[src/rtl/debug_host_initiator.sv]
// Host-side initiator for the UART debug link: sends opcode + payload bytes to a
// uart_transmitter, then gathers a little-endian response from a uart_receiver.
module debug_host_initiator #(
  parameter int unsigned TIMEOUT_CYCLES = 100000,
  parameter int unsigned TIMEOUT_WIDTH  = 32
) (
  input  logic        i_Clock,
  input  logic        i_Reset,
  input  logic        i_Cmd_Valid,
  output logic        o_Cmd_Ready,
  input  logic [7:0]  i_Cmd_Op,
  input  logic [39:0] i_Cmd_Payload,
  input  logic [2:0]  i_Cmd_Tx_Len,
  input  logic [2:0]  i_Cmd_Rx_Len,
  output logic        o_Tx_DV,
  output logic [7:0]  o_Tx_Byte,
  input  logic        i_Tx_Done,
  input  logic        i_Rx_DV,
  input  logic [7:0]  i_Rx_Byte,
  output logic        o_Rsp_Valid,
  output logic [31:0] o_Rsp_Data,
  output logic [2:0]  o_Rsp_Count,
  output logic        o_Rsp_Timeout,
  output logic        o_Stray_Rx
);

  typedef enum logic [2:0] {IDLE, SEND, GAP, RECV, DONE} state_t;

  state_t                   state, state_next;
  logic [39:0]              payload;
  logic [2:0]               tx_len, rx_len, idx;
  logic [TIMEOUT_WIDTH-1:0] tmo;
  logic                     accept, tx_more, rx_last, expire;

  assign o_Cmd_Ready = (state == IDLE);
  assign o_Rsp_Valid = (state == DONE);
  assign accept      = o_Cmd_Ready && i_Cmd_Valid;
  assign tx_more     = idx < tx_len;
  assign rx_last     = (o_Rsp_Count + 3'd1) == rx_len;
  assign expire      = tmo == TIMEOUT_WIDTH'(TIMEOUT_CYCLES - 1);

  always_ff @(posedge i_Clock) begin
    if (i_Reset) state <= IDLE;
    else         state <= state_next;
  end

  always_comb begin
    state_next = state;
    case (state)
      IDLE: if (accept) state_next = SEND;
      SEND: if (i_Tx_Done) state_next = GAP;
      GAP: begin
        if (tx_more)               state_next = SEND;
        else if (rx_len == 3'd0)   state_next = DONE;
        else                       state_next = RECV;
      end
      RECV: begin
        // an arriving byte takes precedence over a coincident timeout
        if (i_Rx_DV) begin
          if (rx_last) state_next = DONE;
        end else if (expire) begin
          state_next = DONE;
        end
      end
      DONE:    state_next = IDLE;
      default: state_next = IDLE;
    endcase
  end

  always_ff @(posedge i_Clock) begin
    if (i_Reset) begin
      payload       <= '0;
      tx_len        <= '0;
      rx_len        <= '0;
      idx           <= '0;
      tmo           <= '0;
      o_Tx_DV       <= 1'b0;
      o_Tx_Byte     <= '0;
      o_Rsp_Data    <= '0;
      o_Rsp_Count   <= '0;
      o_Rsp_Timeout <= 1'b0;
      o_Stray_Rx    <= 1'b0;
    end else begin
      case (state)
        IDLE: begin
          if (accept) begin
            payload       <= i_Cmd_Payload;
            tx_len        <= (i_Cmd_Tx_Len > 3'd5) ? 3'd5 : i_Cmd_Tx_Len;
            rx_len        <= (i_Cmd_Rx_Len > 3'd4) ? 3'd4 : i_Cmd_Rx_Len;
            idx           <= '0;
            o_Tx_DV       <= 1'b1;
            o_Tx_Byte     <= i_Cmd_Op;
            o_Rsp_Data    <= '0;
            o_Rsp_Count   <= '0;
            o_Rsp_Timeout <= 1'b0;
            o_Stray_Rx    <= 1'b0;
          end
        end
        SEND: if (i_Tx_Done) o_Tx_DV <= 1'b0;
        GAP: begin
          if (tx_more) begin
            // byte idx+1 on the wire is payload byte idx (opcode occupies slot 0)
            idx       <= idx + 3'd1;
            o_Tx_DV   <= 1'b1;
            o_Tx_Byte <= payload[{idx, 3'b000} +: 8];
          end else begin
            tmo <= '0;
          end
        end
        RECV: begin
          if (i_Rx_DV) begin
            o_Rsp_Data[{o_Rsp_Count[1:0], 3'b000} +: 8] <= i_Rx_Byte;
            o_Rsp_Count <= o_Rsp_Count + 3'd1;
            tmo         <= '0;
          end else if (expire) begin
            o_Rsp_Timeout <= 1'b1;
          end else begin
            tmo <= tmo + TIMEOUT_WIDTH'(1);
          end
        end
        default: ;
      endcase
      if (i_Rx_DV && state != RECV) o_Stray_Rx <= 1'b1;
    end
  end

endmodule

[config.mk]
export PLATFORM = asap7
export DESIGN_NAME = debug_host_initiator
export DESIGN_NICKNAME = d
export VERILOG_FILES = /design/src/rtl/debug_host_initiator.sv
export SDC_FILE = /design/constraint.sdc
export NUM_CORES = 1
export LEC_CHECK = 0
export ABC_CLOCK_PERIOD_IN_PS = 302
export BUFFER_PORTS_ARGS = -buffer_cell BUFx2_ASAP7_75t_R
export CAP_MARGIN = 20
export CORE_UTILIZATION = 47
export CORNER = TC
export CTS_CLUSTER_DIAMETER = 50
export CTS_CLUSTER_SIZE = 28
export DETAILED_ROUTE_END_ITERATION = 8
export GPL_TIMING_DRIVEN = 0
export MAX_ROUTING_LAYER = M5
export PLACE_DENSITY_LB_ADDON = 0.05
export SYNTH_ARGS = -nofsm -noshare
export SYNTH_HDL_FRONTEND = slang
export SYNTH_SLANG_ARGS = --single-unit
[constraint.sdc]
# times in ps, capacitances in fF
create_clock -name i_Clock -period 302 [get_ports i_Clock]
set_input_delay 30.2 -clock i_Clock [delete_from_list [all_inputs] [get_ports i_Clock]]
set_output_delay 30.2 -clock i_Clock [all_outputs]
set_load 1 [all_outputs]
==> impl_metrics.prom, run 1 <==
# TYPE chip_impl_metric gauge
chip_impl_metric{name="row_count",unit=""} 53
chip_impl_metric{name="irDropWorstVdd",unit="V"} 0.00485
chip_impl_info{name="synth_top_area_cell",value="DFFHQNx1_ASAP7_75t_R"} 1
chip_impl_metric{name="synth_largest_type_area_fraction",unit="%"} 38.4
chip_impl_metric{name="min_path_cells",unit=""} 5
chip_impl_metric{name="cellLeakagePower",unit="nW"} 126
chip_impl_metric{name="chipWidth",unit="um"} 16.5
chip_impl_info{name="setup.worst_path.start_class",value="flip-flop"} 1
chip_impl_info{name="setup.worst_path.end",value="tmo[10]"} 1
chip_impl_metric{name="grt_overflow",unit=""} 0
chip_impl_metric{name="ff2ff_path_depth",unit=""} 8
chip_impl_metric{name="use_m2",unit="%"} 25.6
chip_impl_metric{name="wire_length_of_the_first_global_routing_pass",unit="um"} 4010
chip_impl_info{name="most_used_dff_post_synth",value="DFFHQNx1_ASAP7_75t_R"} 1
chip_impl_metric{name="avgSynthCellArea",unit="um2"} 0.123
chip_impl_info{name="post_synth_most_frequent_cells",value="DFFHQNx1_ASAP7_75t_R (130), INVx1_ASAP7_75t_R (106), OA211x2_ASAP7_75t_R (63)"} 1
chip_impl_info{name="endpoint_kind",value="flip-flop"} 1
chip_impl_metric{name="mappedNetlistNets",unit=""} 869
chip_impl_metric{name="critical_path.max_fanout",unit=""} 8
chip_impl_metric{name="use_m4",unit="%"} 3.47
chip_impl_metric{name="setup_slack",unit="ps"} -22.3
chip_impl_metric{name="finalWeightedCongestion",unit=""} 0.659
chip_impl_info{name="setup.worst_path.class",value="flip-flop to flip-flop"} 1
chip_impl_metric{name="finalHoldWorstSlack",unit="ps"} 5.83
chip_impl_metric{name="worst_slew_margin_rel",unit="%"} 76.6
chip_impl_metric{name="ioPinCount",unit=""} 115
chip_impl_info{name="r2r-start",value="tmo[4]"} 1
chip_impl_metric{name="report.final.slew_viol_count",unit=""} 0
chip_impl_metric{name="drv_cap",unit=""} 0
chip_impl_metric{name="drc",unit=""} 0
chip_impl_metric{name="route.final.wire_length",unit="um"} 2590
chip_impl_metric{name="yosys_warnings",unit=""} 1
chip_impl_metric{name="layout-area-overhead-vs-synth",unit="%"} 29.6
chip_impl_metric{name="dpl.cell_count",unit=""} 1022
chip_impl_metric{name="synth.ff_latch_count",unit=""} 130
chip_impl_metric{name="port_buffers",unit=""} 114
chip_impl_info{name="most_common_cell_in_the_netlist",value="DFFHQNx1_ASAP7_75t_R"} 1
chip_impl_metric{name="tritoncts_num_sinks",unit=""} 130
chip_impl_metric{name="max_freq",unit="MHz"} 3080
chip_impl_metric{name="worst_r2r_setup_slack",unit="ps"} -22
chip_impl_metric{name="required_time_of_the_critical_path",unit="ps"} 371
chip_impl_metric{name="h_tree_depth_reported_by_cts",unit=""} 4
chip_impl_metric{name="detail_route.first_pass.iterations",unit=""} 4
chip_impl_metric{name="vias_per_cell",unit=""} 7.23
chip_impl_info{name="post_synth_main_area_contributors",value="DFFHQNx1_ASAP7_75t_R (38%), OA211x2_ASAP7_75t_R (7.4%), NAND2x1_ASAP7_75t_R (5.4%)"} 1
chip_impl_metric{name="critical_path_arrival",unit="ps"} 393
chip_impl_metric{name="total_power",unit="W"} 0.00191
chip_impl_metric{name="n_antenna_cell",unit=""} 0
chip_impl_metric{name="cts_buffer_depth",unit=""} 2
chip_impl_metric{name="power.density",unit="nW/um2"} 15000
chip_impl_metric{name="hpwl",unit="um"} 1830
chip_impl_metric{name="drtIter0Drc",unit=""} 195
chip_impl_metric{name="synthArstFlopShare",unit="%"} 0
chip_impl_metric{name="floorplan.die_area",unit="um2"} 272
chip_impl_info{name="clk_root_buffer_cell",value="BUFx4_ASAP7_75t_R"} 1
chip_impl_metric{name="grt_pass1_vias",unit=""} 8040
chip_impl_metric{name="final.min_clock_period",unit="ps"} 324
chip_impl_info{name="grt-busiest-layer",value="M2"} 1
chip_impl_metric{name="avgRoutedWirePerCell",unit="um"} 2.19
chip_impl_metric{name="core_area",unit="um2"} 206
chip_impl_metric{name="layout.cells.non_filler",unit=""} 1182
chip_impl_info{name="tritoncts",value="built"} 1
chip_impl_metric{name="clk_pin_slew_worst_paths",unit="ps"} 16
chip_impl_metric{name="clock_skews",unit="ps"} 8.12
chip_impl_metric{name="finalHoldViolations",unit=""} 0
chip_impl_metric{name="worst-slew-pin-transition",unit="ps"} 74.8
chip_impl_metric{name="synth.lib_cells_used.distinct",unit=""} 35
chip_impl_metric{name="finalCritPeriodShare",unit="%"} 107
chip_impl_metric{name="post_synth_instance_area",unit="um2"} 98.7
chip_impl_metric{name="detail-route-antenna-nets",unit=""} 0
chip_impl_metric{name="layout.core_utilization",unit="%"} 62.0
chip_impl_metric{name="syn-instance-count",unit=""} 802
chip_impl_metric{name="setup_viol",unit=""} 31
chip_impl_metric{name="clock_latency",unit="ps"} 86
chip_impl_metric{name="route.vias.total",unit=""} 8546
chip_impl_info{name="critical_path.reg2reg.endpoint",value="tmo[10]"} 1
chip_impl_metric{name="n_fill_cell",unit=""} 1131
chip_impl_metric{name="num-nets-final",unit=""} 1130
chip_impl_metric{name="starting_density_of_the_core",unit="%"} 47.8
chip_impl_metric{name="inserted_clock_buffers",unit=""} 17
chip_impl_metric{name="drive_above_1_share",unit="%"} 49.5
chip_impl_info{name="status",value="complete, but fails checks"} 1
chip_impl_info{name="rsz_0062_raised_after_global_routing",value="yes"} 1
chip_impl_metric{name="gr-usage-all-layers",unit="%"} 15.2
chip_impl_info{name="failing_checks",value="negative setup slack"} 1
chip_impl_metric{name="grt_max_degree",unit=""} 17
chip_impl_metric{name="die_height",unit="um"} 16.5
chip_impl_metric{name="grt_util_m3",unit="%"} 24.8
chip_impl_info{name="cp-startpoint",value="tmo[4]"} 1
chip_impl_info{name="timing.hold.worst.class",value="input pin to flip-flop"} 1
chip_impl_metric{name="synth_seq_area_share",unit="%"} 38.4
## logic make-up (layout without fill, tap and decap cells)
group,count (synthesis),after routing,share of synthesized area [%]
AO/OA/AOI/OAI,224,225,25.9
XOR/XNOR,2,2,0.325
adder cells (fa/ha/maj),1,1,0.133
buffers and inverters,166,438,9.25
flip-flops,130,130,38.4
AND/OR/NAND/NOR,279,280,26.0
## power by group
group          leakage, nW  internal, W  total [W]  switching (W)
combinational         87.6     0.000307   0.000611       0.000304
sequential            28.9     0.000623   0.000661      0.0000379
clock                 9.46     0.000403   0.000641       0.000238
total                  126      0.00133    0.00191       0.000580
## metal layers
metal | routed length (um) | vias to the layer above | share of wire [%]
M7 | 0 | - | 0
M6 | 0 | 0 | 0
M5 | 75 | 0 | 2.9
M4 | 231 | 88 | 8.9
M3 | 1310 | 536 | 51
M2 | 969 | 4585 | 37
M1 | - | 3337 | -
## state kept, by name, indices dropped and copies added, names as in the netlist
| name | count |
|---|---|
| idx | 3 |
| o_Rsp_Count | 3 |
| o_Rsp_Data | 32 |
| o_Rsp_Timeout | 1 |
| o_Stray_Rx | 1 |
| o_Tx_Byte | 8 |
| o_Tx_DV | 1 |
| payload | 40 |
| rx_len | 3 |
| state | 3 |
| tmo | 32 |
| tx_len | 3 |
## worst max-delay path: stages (launching register included)
cell	delay [ps]
DFFHQNx1_ASAP7_75t_R	56
OR5x1_ASAP7_75t_R	55
BUFx6f_ASAP7_75t_R	25
INVx3_ASAP7_75t_R	8
AND4x2_ASAP7_75t_R	43
AO21x2_ASAP7_75t_R	37
BUFx6f_ASAP7_75t_R	24
AO32x1_ASAP7_75t_R	28
OA211x2_ASAP7_75t_R	28
## per-stage QoR
stage	area [um2]	worst slack, ps	TNS, ps
2_1_floorplan	98.8	-14.7	-90.5
3_3_place_gp	110	-38.4	-1164
3_5_place_dp	110	-37.9	-1192
5_1_grt	128	-25.9	-657
6_report	128	-22.3	-484
4_1_cts	126	-17.2	-357
## final cells by class
| class | instances | area [um2] | area share (%) |
|---|---|---|---|
| Buffer | 59 | 4.84 | 3.78 |
| Inverter | 106 | 4.74 | 3.70 |
| Sequential cell | 130 | 37.9 | 29.6 |
| Timing Repair Buffer | 241 | 18.2 | 14.2 |
| Clock inverter | 8 | 1.25 | 0.980 |
| Clock buffer | 24 | 5.51 | 4.31 |
| Multi-Input combinational cell | 508 | 52.4 | 40.9 |
| Tap cell | 106 | 3.09 | 2.42 |
## cell usage in the layout (no fill, tap or decap), drive strengths merged
| cell | instances |
|---|---|
| BUF | 324 |
| DFFHQN | 130 |
| INV | 112 |
| OA211 | 63 |
| NAND2 | 61 |
| OA21 | 46 |
| AND2 | 44 |
| NOR2 | 40 |
| AO21 | 39 |
| AND3 | 34 |
| AO32 | 27 |
| OR2 | 23 |
| OR3 | 21 |
| OR4 | 21 |
| AO22 | 17 |
| AND4 | 17 |
| OAI21 | 10 |
| AND5 | 10 |
| AOI21 | 8 |
| OR5 | 6 |
| AO221 | 3 |
| AOI221 | 3 |
| AOI211 | 3 |
| OAI22 | 2 |
| AO211 | 2 |
| NOR3 | 2 |
| XOR2 | 2 |
| CKINVDC | 2 |
| AOI22 | 1 |
| NAND3 | 1 |
| MAJ | 1 |
| OA31 | 1 |
## worst min-delay path by stage
stage / from / endpoint / slack (ps)
global placement: i_Cmd_Payload[2] / payload[2] / 66
finish: i_Cmd_Rx_Len[2] / rx_len[0] / 6
CTS: i_Cmd_Rx_Len[0] / rx_len[0] / 0.9
global route: i_Cmd_Op[7] / o_Tx_Byte[7] / 0.8
detailed placement: i_Cmd_Payload[23] / payload[23] / 66
floorplan: i_Cmd_Payload[0] / payload[0] / 50
## what timing repair did
action	CTS	global route
hold endpoints to repair	88	2
pin swaps	9	16
hold buffers	97	2
setup buffers	14	11
gates resized for setup	19	15
setup endpoints to repair	67	64
cloned	1	4
Power figures use the tool's default switching activity.
==> run 2, diff against run 1 <==
--- a/config.mk
+++ b/config.mk
@@ -8,6 +8,7 @@
 export ABC_CLOCK_PERIOD_IN_PS = 302
 export BUFFER_PORTS_ARGS = -buffer_cell BUFx2_ASAP7_75t_R
 export CAP_MARGIN = 20
+export CORE_MARGIN = 2
 export CORE_UTILIZATION = 47
 export CORNER = TC
 export CTS_CLUSTER_DIAMETER = 50
@@ -15,7 +16,7 @@
 export DETAILED_ROUTE_END_ITERATION = 8
 export GPL_TIMING_DRIVEN = 0
 export MAX_ROUTING_LAYER = M5
-export PLACE_DENSITY_LB_ADDON = 0.05
+export PLACE_DENSITY = 0.72
 export SYNTH_ARGS = -nofsm -noshare
 export SYNTH_HDL_FRONTEND = slang
 export SYNTH_SLANG_ARGS = --single-unit
==> impl_metrics.prom, run 2 (same netlist as run 1, synthesis figures left out) <==
# TYPE chip_impl_metric gauge
chip_impl_metric{name="max_freq",unit="MHz"} 3160
chip_impl_metric{name="required_time_of_the_critical_path",unit="ps"} 371
chip_impl_metric{name="wl_m4",unit="um"} 314
chip_impl_info{name="r2r-start",value="tmo[4]"} 1
chip_impl_metric{name="tritoncts_num_sinks",unit=""} 130
chip_impl_metric{name="drc",unit=""} 0
chip_impl_metric{name="worst-slew-pin-transition",unit="ps"} 74.7
chip_impl_metric{name="drv_cap",unit=""} 0
chip_impl_metric{name="grt_max_degree",unit=""} 17
chip_impl_metric{name="cellLeakagePower",unit="nW"} 127
chip_impl_metric{name="starting_density_of_the_core",unit="%"} 47.8
chip_impl_metric{name="route.vias.total",unit=""} 8588
chip_impl_metric{name="floorplan.die_area",unit="um2"} 342
chip_impl_metric{name="gr-usage-all-layers",unit="%"} 11.9
chip_impl_metric{name="detail_route.first_pass.iterations",unit=""} 4
chip_impl_metric{name="worst_slew_margin_rel",unit="%"} 76.6
chip_impl_info{name="failing_checks",value="negative setup slack"} 1
chip_impl_metric{name="n_fill_cell",unit=""} 1068
chip_impl_info{name="setup.worst_path.class",value="flip-flop to flip-flop"} 1
chip_impl_metric{name="worst_r2r_setup_slack",unit="ps"} -15
chip_impl_info{name="endpoint_kind",value="flip-flop"} 1
chip_impl_metric{name="clock_skews",unit="ps"} 5.84
chip_impl_metric{name="route.final.wire_length",unit="um"} 2670
chip_impl_metric{name="n_antenna_cell",unit=""} 0
chip_impl_metric{name="power.density",unit="nW/um2"} 14900
chip_impl_info{name="registers.top_by_ff_count",value="payload"} 1
chip_impl_metric{name="grt_overflow",unit=""} 0
chip_impl_info{name="timing.hold.worst.class",value="input pin to flip-flop"} 1
chip_impl_metric{name="clock_latency",unit="ps"} 85
chip_impl_metric{name="cts_buffer_depth",unit=""} 2
chip_impl_metric{name="finalHoldViolations",unit=""} 0
chip_impl_metric{name="finalCritPeriodShare",unit="%"} 105
chip_impl_info{name="tritoncts",value="built"} 1
chip_impl_metric{name="vias_per_cell",unit=""} 7.27
chip_impl_metric{name="irDropWorstVdd",unit="V"} 0.00552
chip_impl_metric{name="ioPinCount",unit=""} 115
chip_impl_metric{name="report.final.slew_viol_count",unit=""} 0
chip_impl_info{name="clk_root_buffer_cell",value="BUFx4_ASAP7_75t_R"} 1
chip_impl_metric{name="min_path_cells",unit=""} 4
chip_impl_metric{name="critical_path_arrival",unit="ps"} 386
chip_impl_info{name="final_cell_mix",value="BUFx2_ASAP7_75t_R (258), DFFHQNx1_ASAP7_75t_R (129), INVx1_ASAP7_75t_R (101), OA211x2_ASAP7_75t_R (63), NAND2x1_ASAP7_75t_R (59)"} 1
chip_impl_metric{name="num-nets-final",unit=""} 1130
chip_impl_info{name="layout_top_registers",value="payload: 40 flops, o_Rsp_Data: 32 flops, tmo: 32 flops"} 1
chip_impl_metric{name="core_area",unit="um2"} 206
chip_impl_metric{name="ff2ff_path_depth",unit=""} 8
chip_impl_info{name="status",value="complete, but fails checks"} 1
chip_impl_metric{name="chipWidth",unit="um"} 18.5
chip_impl_metric{name="drive_above_1_share",unit="%"} 49.3
chip_impl_metric{name="inserted_clock_buffers",unit=""} 17
chip_impl_metric{name="drtIter0Drc",unit=""} 230
chip_impl_info{name="critical_path.reg2reg.endpoint",value="tmo[10]"} 1
chip_impl_metric{name="setup_slack",unit="ps"} -14.9
chip_impl_info{name="hold_end",value="rx_len[0]"} 1
chip_impl_info{name="layout.cells.most_common",value="BUFx2_ASAP7_75t_R"} 1
chip_impl_metric{name="detail-route-antenna-nets",unit=""} 0
chip_impl_metric{name="post-place-ws",unit="ps"} -36.7
chip_impl_metric{name="largest_reg_flops",unit=""} 40
chip_impl_metric{name="layout-area-overhead-vs-synth",unit="%"} 29.5
chip_impl_metric{name="setup_viol",unit=""} 26
chip_impl_metric{name="wire_length_of_the_first_global_routing_pass",unit="um"} 4010
chip_impl_metric{name="port_buffers",unit=""} 114
chip_impl_metric{name="critical_path.max_fanout",unit=""} 8
chip_impl_metric{name="dr_wl_m3",unit="um"} 1210
chip_impl_metric{name="clk_pin_slew_worst_paths",unit="ps"} 15
chip_impl_metric{name="row_count",unit=""} 53
chip_impl_metric{name="finalHoldWorstSlack",unit="ps"} 4.87
chip_impl_metric{name="finalWeightedCongestion",unit=""} 0.706
chip_impl_info{name="setup.worst_path.start_class",value="flip-flop"} 1
chip_impl_metric{name="avgRoutedWirePerCell",unit="um"} 2.26
chip_impl_info{name="min_from",value="i_Cmd_Rx_Len[0]"} 1
chip_impl_metric{name="h_tree_depth_reported_by_cts",unit=""} 4
chip_impl_metric{name="grt_pass1_vias",unit=""} 7826
chip_impl_info{name="rsz_0062_raised_after_global_routing",value="yes"} 1
chip_impl_metric{name="m2_length",unit="um"} 1060
chip_impl_metric{name="hpwl",unit="um"} 1880
chip_impl_metric{name="final.min_clock_period",unit="ps"} 317
chip_impl_metric{name="die_height",unit="um"} 18.5
run 2: changes by cell type in the layout (fill, tap and decap cells not counted), sizes merged:
cell and change:
AND3 -1, BUF +1
run 2: stage by stage:
| step | power, W | std cells | TNS, ps | util [%] | cell area [um2] |
|---|---|---|---|---|---|
| CTS | 0.00189 | 1170 | -116 | 61.3 | 127 |
| global route | 0.00195 | 1182 | -316 | 62.0 | 128 |
| global placement | 0.00121 | 1022 | -987 | 53.4 | 110 |
| detailed placement | 0.00121 | 1022 | -1033 | 53.4 | 110 |
| floorplan | 0.00111 | 802 | -90.5 | - | 98.8 |
| finish | 0.00191 | 1182 | -183 | 62.0 | 128 |
run 2: cell type report:
type / instances / area, um2 / share of cell area, %
multi-input cells: 507 / 52.0 / 40.7
clock buffers: 24 / 5.83 / 4.56
well taps: 106 / 3.09 / 2.42
plain buffers: 59 / 4.91 / 3.84
flip-flops and latches: 130 / 37.9 / 29.7
clock inverters: 8 / 1.22 / 0.958
inverters: 106 / 4.72 / 3.69
repair buffers: 242 / 18.1 / 14.2
run 2: how the worst max path moves through the flow:
stage,startpoint,end,slack (ps),cells past startpoint
global route,tmo[4],tmo[10],-17,8
CTS,tmo[3],tmo[10],-11,8
detailed placement,tmo[0],tmo[25],-37,7
global placement,tmo[3],tmo[25],-33,7
floorplan,tmo[0],tmo[28],-15,7
finish,tmo[4],tmo[10],-15,8
run 2: timing repair:
item	CTS	global route
gates resized for setup	21	10
hold buffers	97	1
hold endpoints to repair	88	1
pin swaps	22	20
setup buffers	19	9
setup endpoints to repair	68	64
gates cloned	1	2
run 2: critical path: stages (launching register included):
cell and delay [ps]:
DFFHQNx1_ASAP7_75t_R 54, OR5x1_ASAP7_75t_R 54, BUFx6f_ASAP7_75t_R 25, INVx3_ASAP7_75t_R 9, AND4x2_ASAP7_75t_R 42, AO21x2_ASAP7_75t_R 37
BUFx6f_ASAP7_75t_R 24, AO32x1_ASAP7_75t_R 28, OA211x2_ASAP7_75t_R 29
run 2: power by group:
group | internal [W] | leakage (nW) | switching (W)
registers | 0.000623 | 28.9 | 0.0000392
clock network | 0.000429 | 9.97 | 0.000237
logic | 0.000292 | 87.9 | 0.000287
total | 0.00134 | 127 | 0.000563
run 2: per-layer routing:
| metal | GRT usage, % | vias up | part of all wire (%) |
|---|---|---|---|
| M1 | - | 3336 | - |
| M2 | 22.4 | 4534 | 40 |
| M3 | 17.1 | 636 | 45 |
| M4 | 2.54 | 82 | 12 |
| M5 | 2.71 | 0 | 3.3 |
| M6 | - | 0 | 0 |
| M7 | - | - | 0 |
==> run 3, diff against run 2 <==
--- a/config.mk
+++ b/config.mk
@@ -17,6 +17,7 @@
 export GPL_TIMING_DRIVEN = 0
 export MAX_ROUTING_LAYER = M5
 export PLACE_DENSITY = 0.72
+export SKIP_LAST_GASP = 1
 export SYNTH_ARGS = -nofsm -noshare
 export SYNTH_HDL_FRONTEND = slang
 export SYNTH_SLANG_ARGS = --single-unit
==> impl_metrics.prom, run 3 (same netlist as run 1, synthesis figures left out) <==
# TYPE chip_impl_metric gauge
chip_impl_info{name="status",value="complete, but fails checks"} 1
chip_impl_info{name="failing_checks",value="negative setup slack"} 1
chip_impl_info{name="endpoint_kind",value="flip-flop"} 1
chip_impl_metric{name="grt_overflow",unit=""} 0
chip_impl_metric{name="finalHoldViolations",unit=""} 0
chip_impl_info{name="tritoncts",value="built"} 1
chip_impl_metric{name="avgRoutedWirePerCell",unit="um"} 2.26
chip_impl_info{name="setup.worst_path.class",value="flip-flop to flip-flop"} 1
chip_impl_metric{name="layout.core_utilization",unit="%"} 61.9
chip_impl_metric{name="hpwl",unit="um"} 1880
chip_impl_info{name="critical-path-top-cell-by-count",value="BUFx6f_ASAP7_75t_R"} 1
chip_impl_metric{name="seq_power_share",unit="%"} 34.7
chip_impl_metric{name="clock_skews",unit="ps"} 5.78
chip_impl_metric{name="total_power",unit="W"} 0.00191
chip_impl_metric{name="floorplan.die_area",unit="um2"} 342
chip_impl_metric{name="route.vias.total",unit=""} 8516
chip_impl_metric{name="row_count",unit=""} 53
chip_impl_metric{name="max_freq",unit="MHz"} 3150
chip_impl_info{name="rsz_0062_raised_after_global_routing",value="yes"} 1
chip_impl_metric{name="sw_frac_of_total",unit="%"} 29.5
chip_impl_metric{name="critPathMaxStageDelay",unit="ps"} 54
chip_impl_info{name="crit_chain",value="OR5x1 > BUFx6f > INVx3 > AND4x2 > AO21x2 > BUFx6f > AO32x1 > OA211x2"} 1
chip_impl_metric{name="drive_above_1_share",unit="%"} 49.3
chip_impl_metric{name="grt_pass1_vias",unit=""} 7832
chip_impl_metric{name="p_clk_share",unit="%"} 34.9
chip_impl_metric{name="num-nets-final",unit=""} 1129
chip_impl_metric{name="report.final.slew_viol_count",unit=""} 0
chip_impl_metric{name="drtIter0Drc",unit=""} 210
chip_impl_metric{name="port_buffers",unit=""} 114
chip_impl_metric{name="starting_density_of_the_core",unit="%"} 47.8
chip_impl_metric{name="detail_route.first_pass.iterations",unit=""} 4
chip_impl_metric{name="n_fill_cell",unit=""} 1066
chip_impl_info{name="timing.hold.worst.class",value="input pin to flip-flop"} 1
chip_impl_metric{name="ioPinCount",unit=""} 115
chip_impl_info{name="crit_path_top_delay_cell",value="OR5x1_ASAP7_75t_R"} 1
chip_impl_metric{name="gr-usage-all-layers",unit="%"} 11.9
chip_impl_metric{name="cellLeakagePower",unit="nW"} 126
chip_impl_metric{name="route.final.wire_length",unit="um"} 2670
chip_impl_info{name="layout_top_registers",value="payload: 40 flops, o_Rsp_Data: 32 flops, tmo: 32 flops"} 1
chip_impl_info{name="clk_root_buffer_cell",value="BUFx4_ASAP7_75t_R"} 1
chip_impl_metric{name="setup_slack",unit="ps"} -15.3
chip_impl_metric{name="critical_path_arrival",unit="ps"} 387
chip_impl_metric{name="p_comb_share",unit="%"} 30.4
chip_impl_metric{name="finalHoldWorstSlack",unit="ps"} 5.36
chip_impl_metric{name="detail-route-antenna-nets",unit=""} 0
chip_impl_metric{name="finalCritPeriodShare",unit="%"} 105
chip_impl_metric{name="seq_area",unit="um2"} 37.9
chip_impl_metric{name="drv_cap",unit=""} 0
chip_impl_metric{name="layout-area-overhead-vs-synth",unit="%"} 29.4
chip_impl_info{name="layout.cells.most_common",value="BUFx2_ASAP7_75t_R"} 1
chip_impl_metric{name="setup_viol",unit=""} 26
chip_impl_metric{name="h_tree_depth_reported_by_cts",unit=""} 4
chip_impl_metric{name="final.min_clock_period",unit="ps"} 317
chip_impl_metric{name="wire_length_of_the_first_global_routing_pass",unit="um"} 4010
chip_impl_metric{name="worst-slew-pin-transition",unit="ps"} 72.1
chip_impl_metric{name="drc",unit=""} 0
chip_impl_metric{name="worst_slew_margin_rel",unit="%"} 77.5
chip_impl_metric{name="clock_latency",unit="ps"} 85
chip_impl_metric{name="n_antenna_cell",unit=""} 0
chip_impl_metric{name="vias_per_cell",unit=""} 7.21
chip_impl_metric{name="clk_pin_slew_worst_paths",unit="ps"} 15
chip_impl_metric{name="required_time_of_the_critical_path",unit="ps"} 371
chip_impl_metric{name="power.density",unit="nW/um2"} 14900
chip_impl_info{name="final_cell_mix",value="BUFx2_ASAP7_75t_R (259), DFFHQNx1_ASAP7_75t_R (129), INVx1_ASAP7_75t_R (101), OA211x2_ASAP7_75t_R (63), NAND2x1_ASAP7_75t_R (59)"} 1
chip_impl_metric{name="core_area",unit="um2"} 206
chip_impl_metric{name="largest_reg_flops",unit=""} 40
chip_impl_metric{name="internal_power",unit="W"} 0.00134
chip_impl_metric{name="switching_power",unit="W"} 0.000563
chip_impl_metric{name="grt_max_degree",unit=""} 17
chip_impl_metric{name="chipWidth",unit="um"} 18.5
chip_impl_metric{name="die_height",unit="um"} 18.5
chip_impl_metric{name="finalWeightedCongestion",unit=""} 0.706
chip_impl_info{name="setup.worst_path.start_class",value="flip-flop"} 1
chip_impl_metric{name="tritoncts_num_sinks",unit=""} 130
chip_impl_metric{name="cts_buffer_depth",unit=""} 2
chip_impl_info{name="registers.top_by_ff_count",value="payload"} 1
chip_impl_metric{name="critical_path.max_fanout",unit=""} 8
chip_impl_metric{name="multiInputGateArea",unit="um2"} 52.0
chip_impl_metric{name="inserted_clock_buffers",unit=""} 17
chip_impl_metric{name="irDropWorstVdd",unit="V"} 0.00552
-- run 3: cell count changes in the layout (fill, tap and decap cells not counted), sizes merged --
cell,delta
BUF,-1
-- run 3: path summary, 6_finish.rpt --
check	start	to	slack, ps	cells past startpoint
max reg2reg	tmo[4]	tmo[10]	-15	8
max	tmo[4]	tmo[10]	-15	8
min reg2reg	o_Rsp_Data[1]	o_Rsp_Data[1]	70	2
min	i_Cmd_Rx_Len[0]	rx_len[0]	5	4
-- run 3: area by class of cell --
class                   instances  area share (%)
repair buffers                241            14.1
clock inverters                 8           0.959
inverters                     106            3.70
plain buffers                  59            3.83
clock buffers                  24            4.56
well taps                     106            2.42
multi-input cells             507            40.7
flip-flops and latches        130            29.7
-- run 3: what timing repair did --
item / CTS / global route
hold endpoints to repair: 88 / 1
pin swaps: 15 / 18
setup endpoints to repair: 68 / 64
hold buffers: 97 / 1
cloned: 1 / 2
setup buffers: 19 / 8
resized for setup: 21 / 9
-- run 3: power by group through the flow --
stage,registers (W),clock network (W),logic (W)
finish,0.000662,0.000666,0.000580
global route,0.000665,0.000684,0.000605
CTS,0.000662,0.000668,0.000564
detailed placement,0.000678,0,0.000532
global placement,0.000678,0,0.000529
floorplan,0.000672,0,0.000436
-- run 3: routing by layer --
metal | global-route usage (%) | share of wire (%) | vias to the layer above | wire [um]
M7 | - | 0 | - | 0
M1 | - | - | 3334 | -
M6 | - | 0 | 0 | 0
M2 | 22.4 | 40 | 4484 | 1060
M5 | 2.71 | 3.3 | 0 | 87
M4 | 2.54 | 12 | 78 | 313
M3 | 17.1 | 45 | 620 | 1200
-- run 3: worst max-delay path, delay by kind of cell, from the launching register on --
family                 cells  cell delay (ps)
AO/OA/AOI/OAI              3               93
buffers and inverters      3               58
AND/OR/NAND/NOR            2               96
flip-flops                 1               53
-- run 3: through the flow --
stage | setup TNS (ps) | instance area (um2) | setup WS, ps | cells
2_1_floorplan | -90.5 | 98.8 | -14.7 | 802
3_3_place_gp | -987 | 110 | -33.4 | 1022
3_5_place_dp | -1033 | 110 | -36.7 | 1022
4_1_cts | -124 | 127 | -11.4 | 1170
5_1_grt | -325 | 128 | -17.5 | 1181
6_report | -189 | 128 | -15.3 | 1181
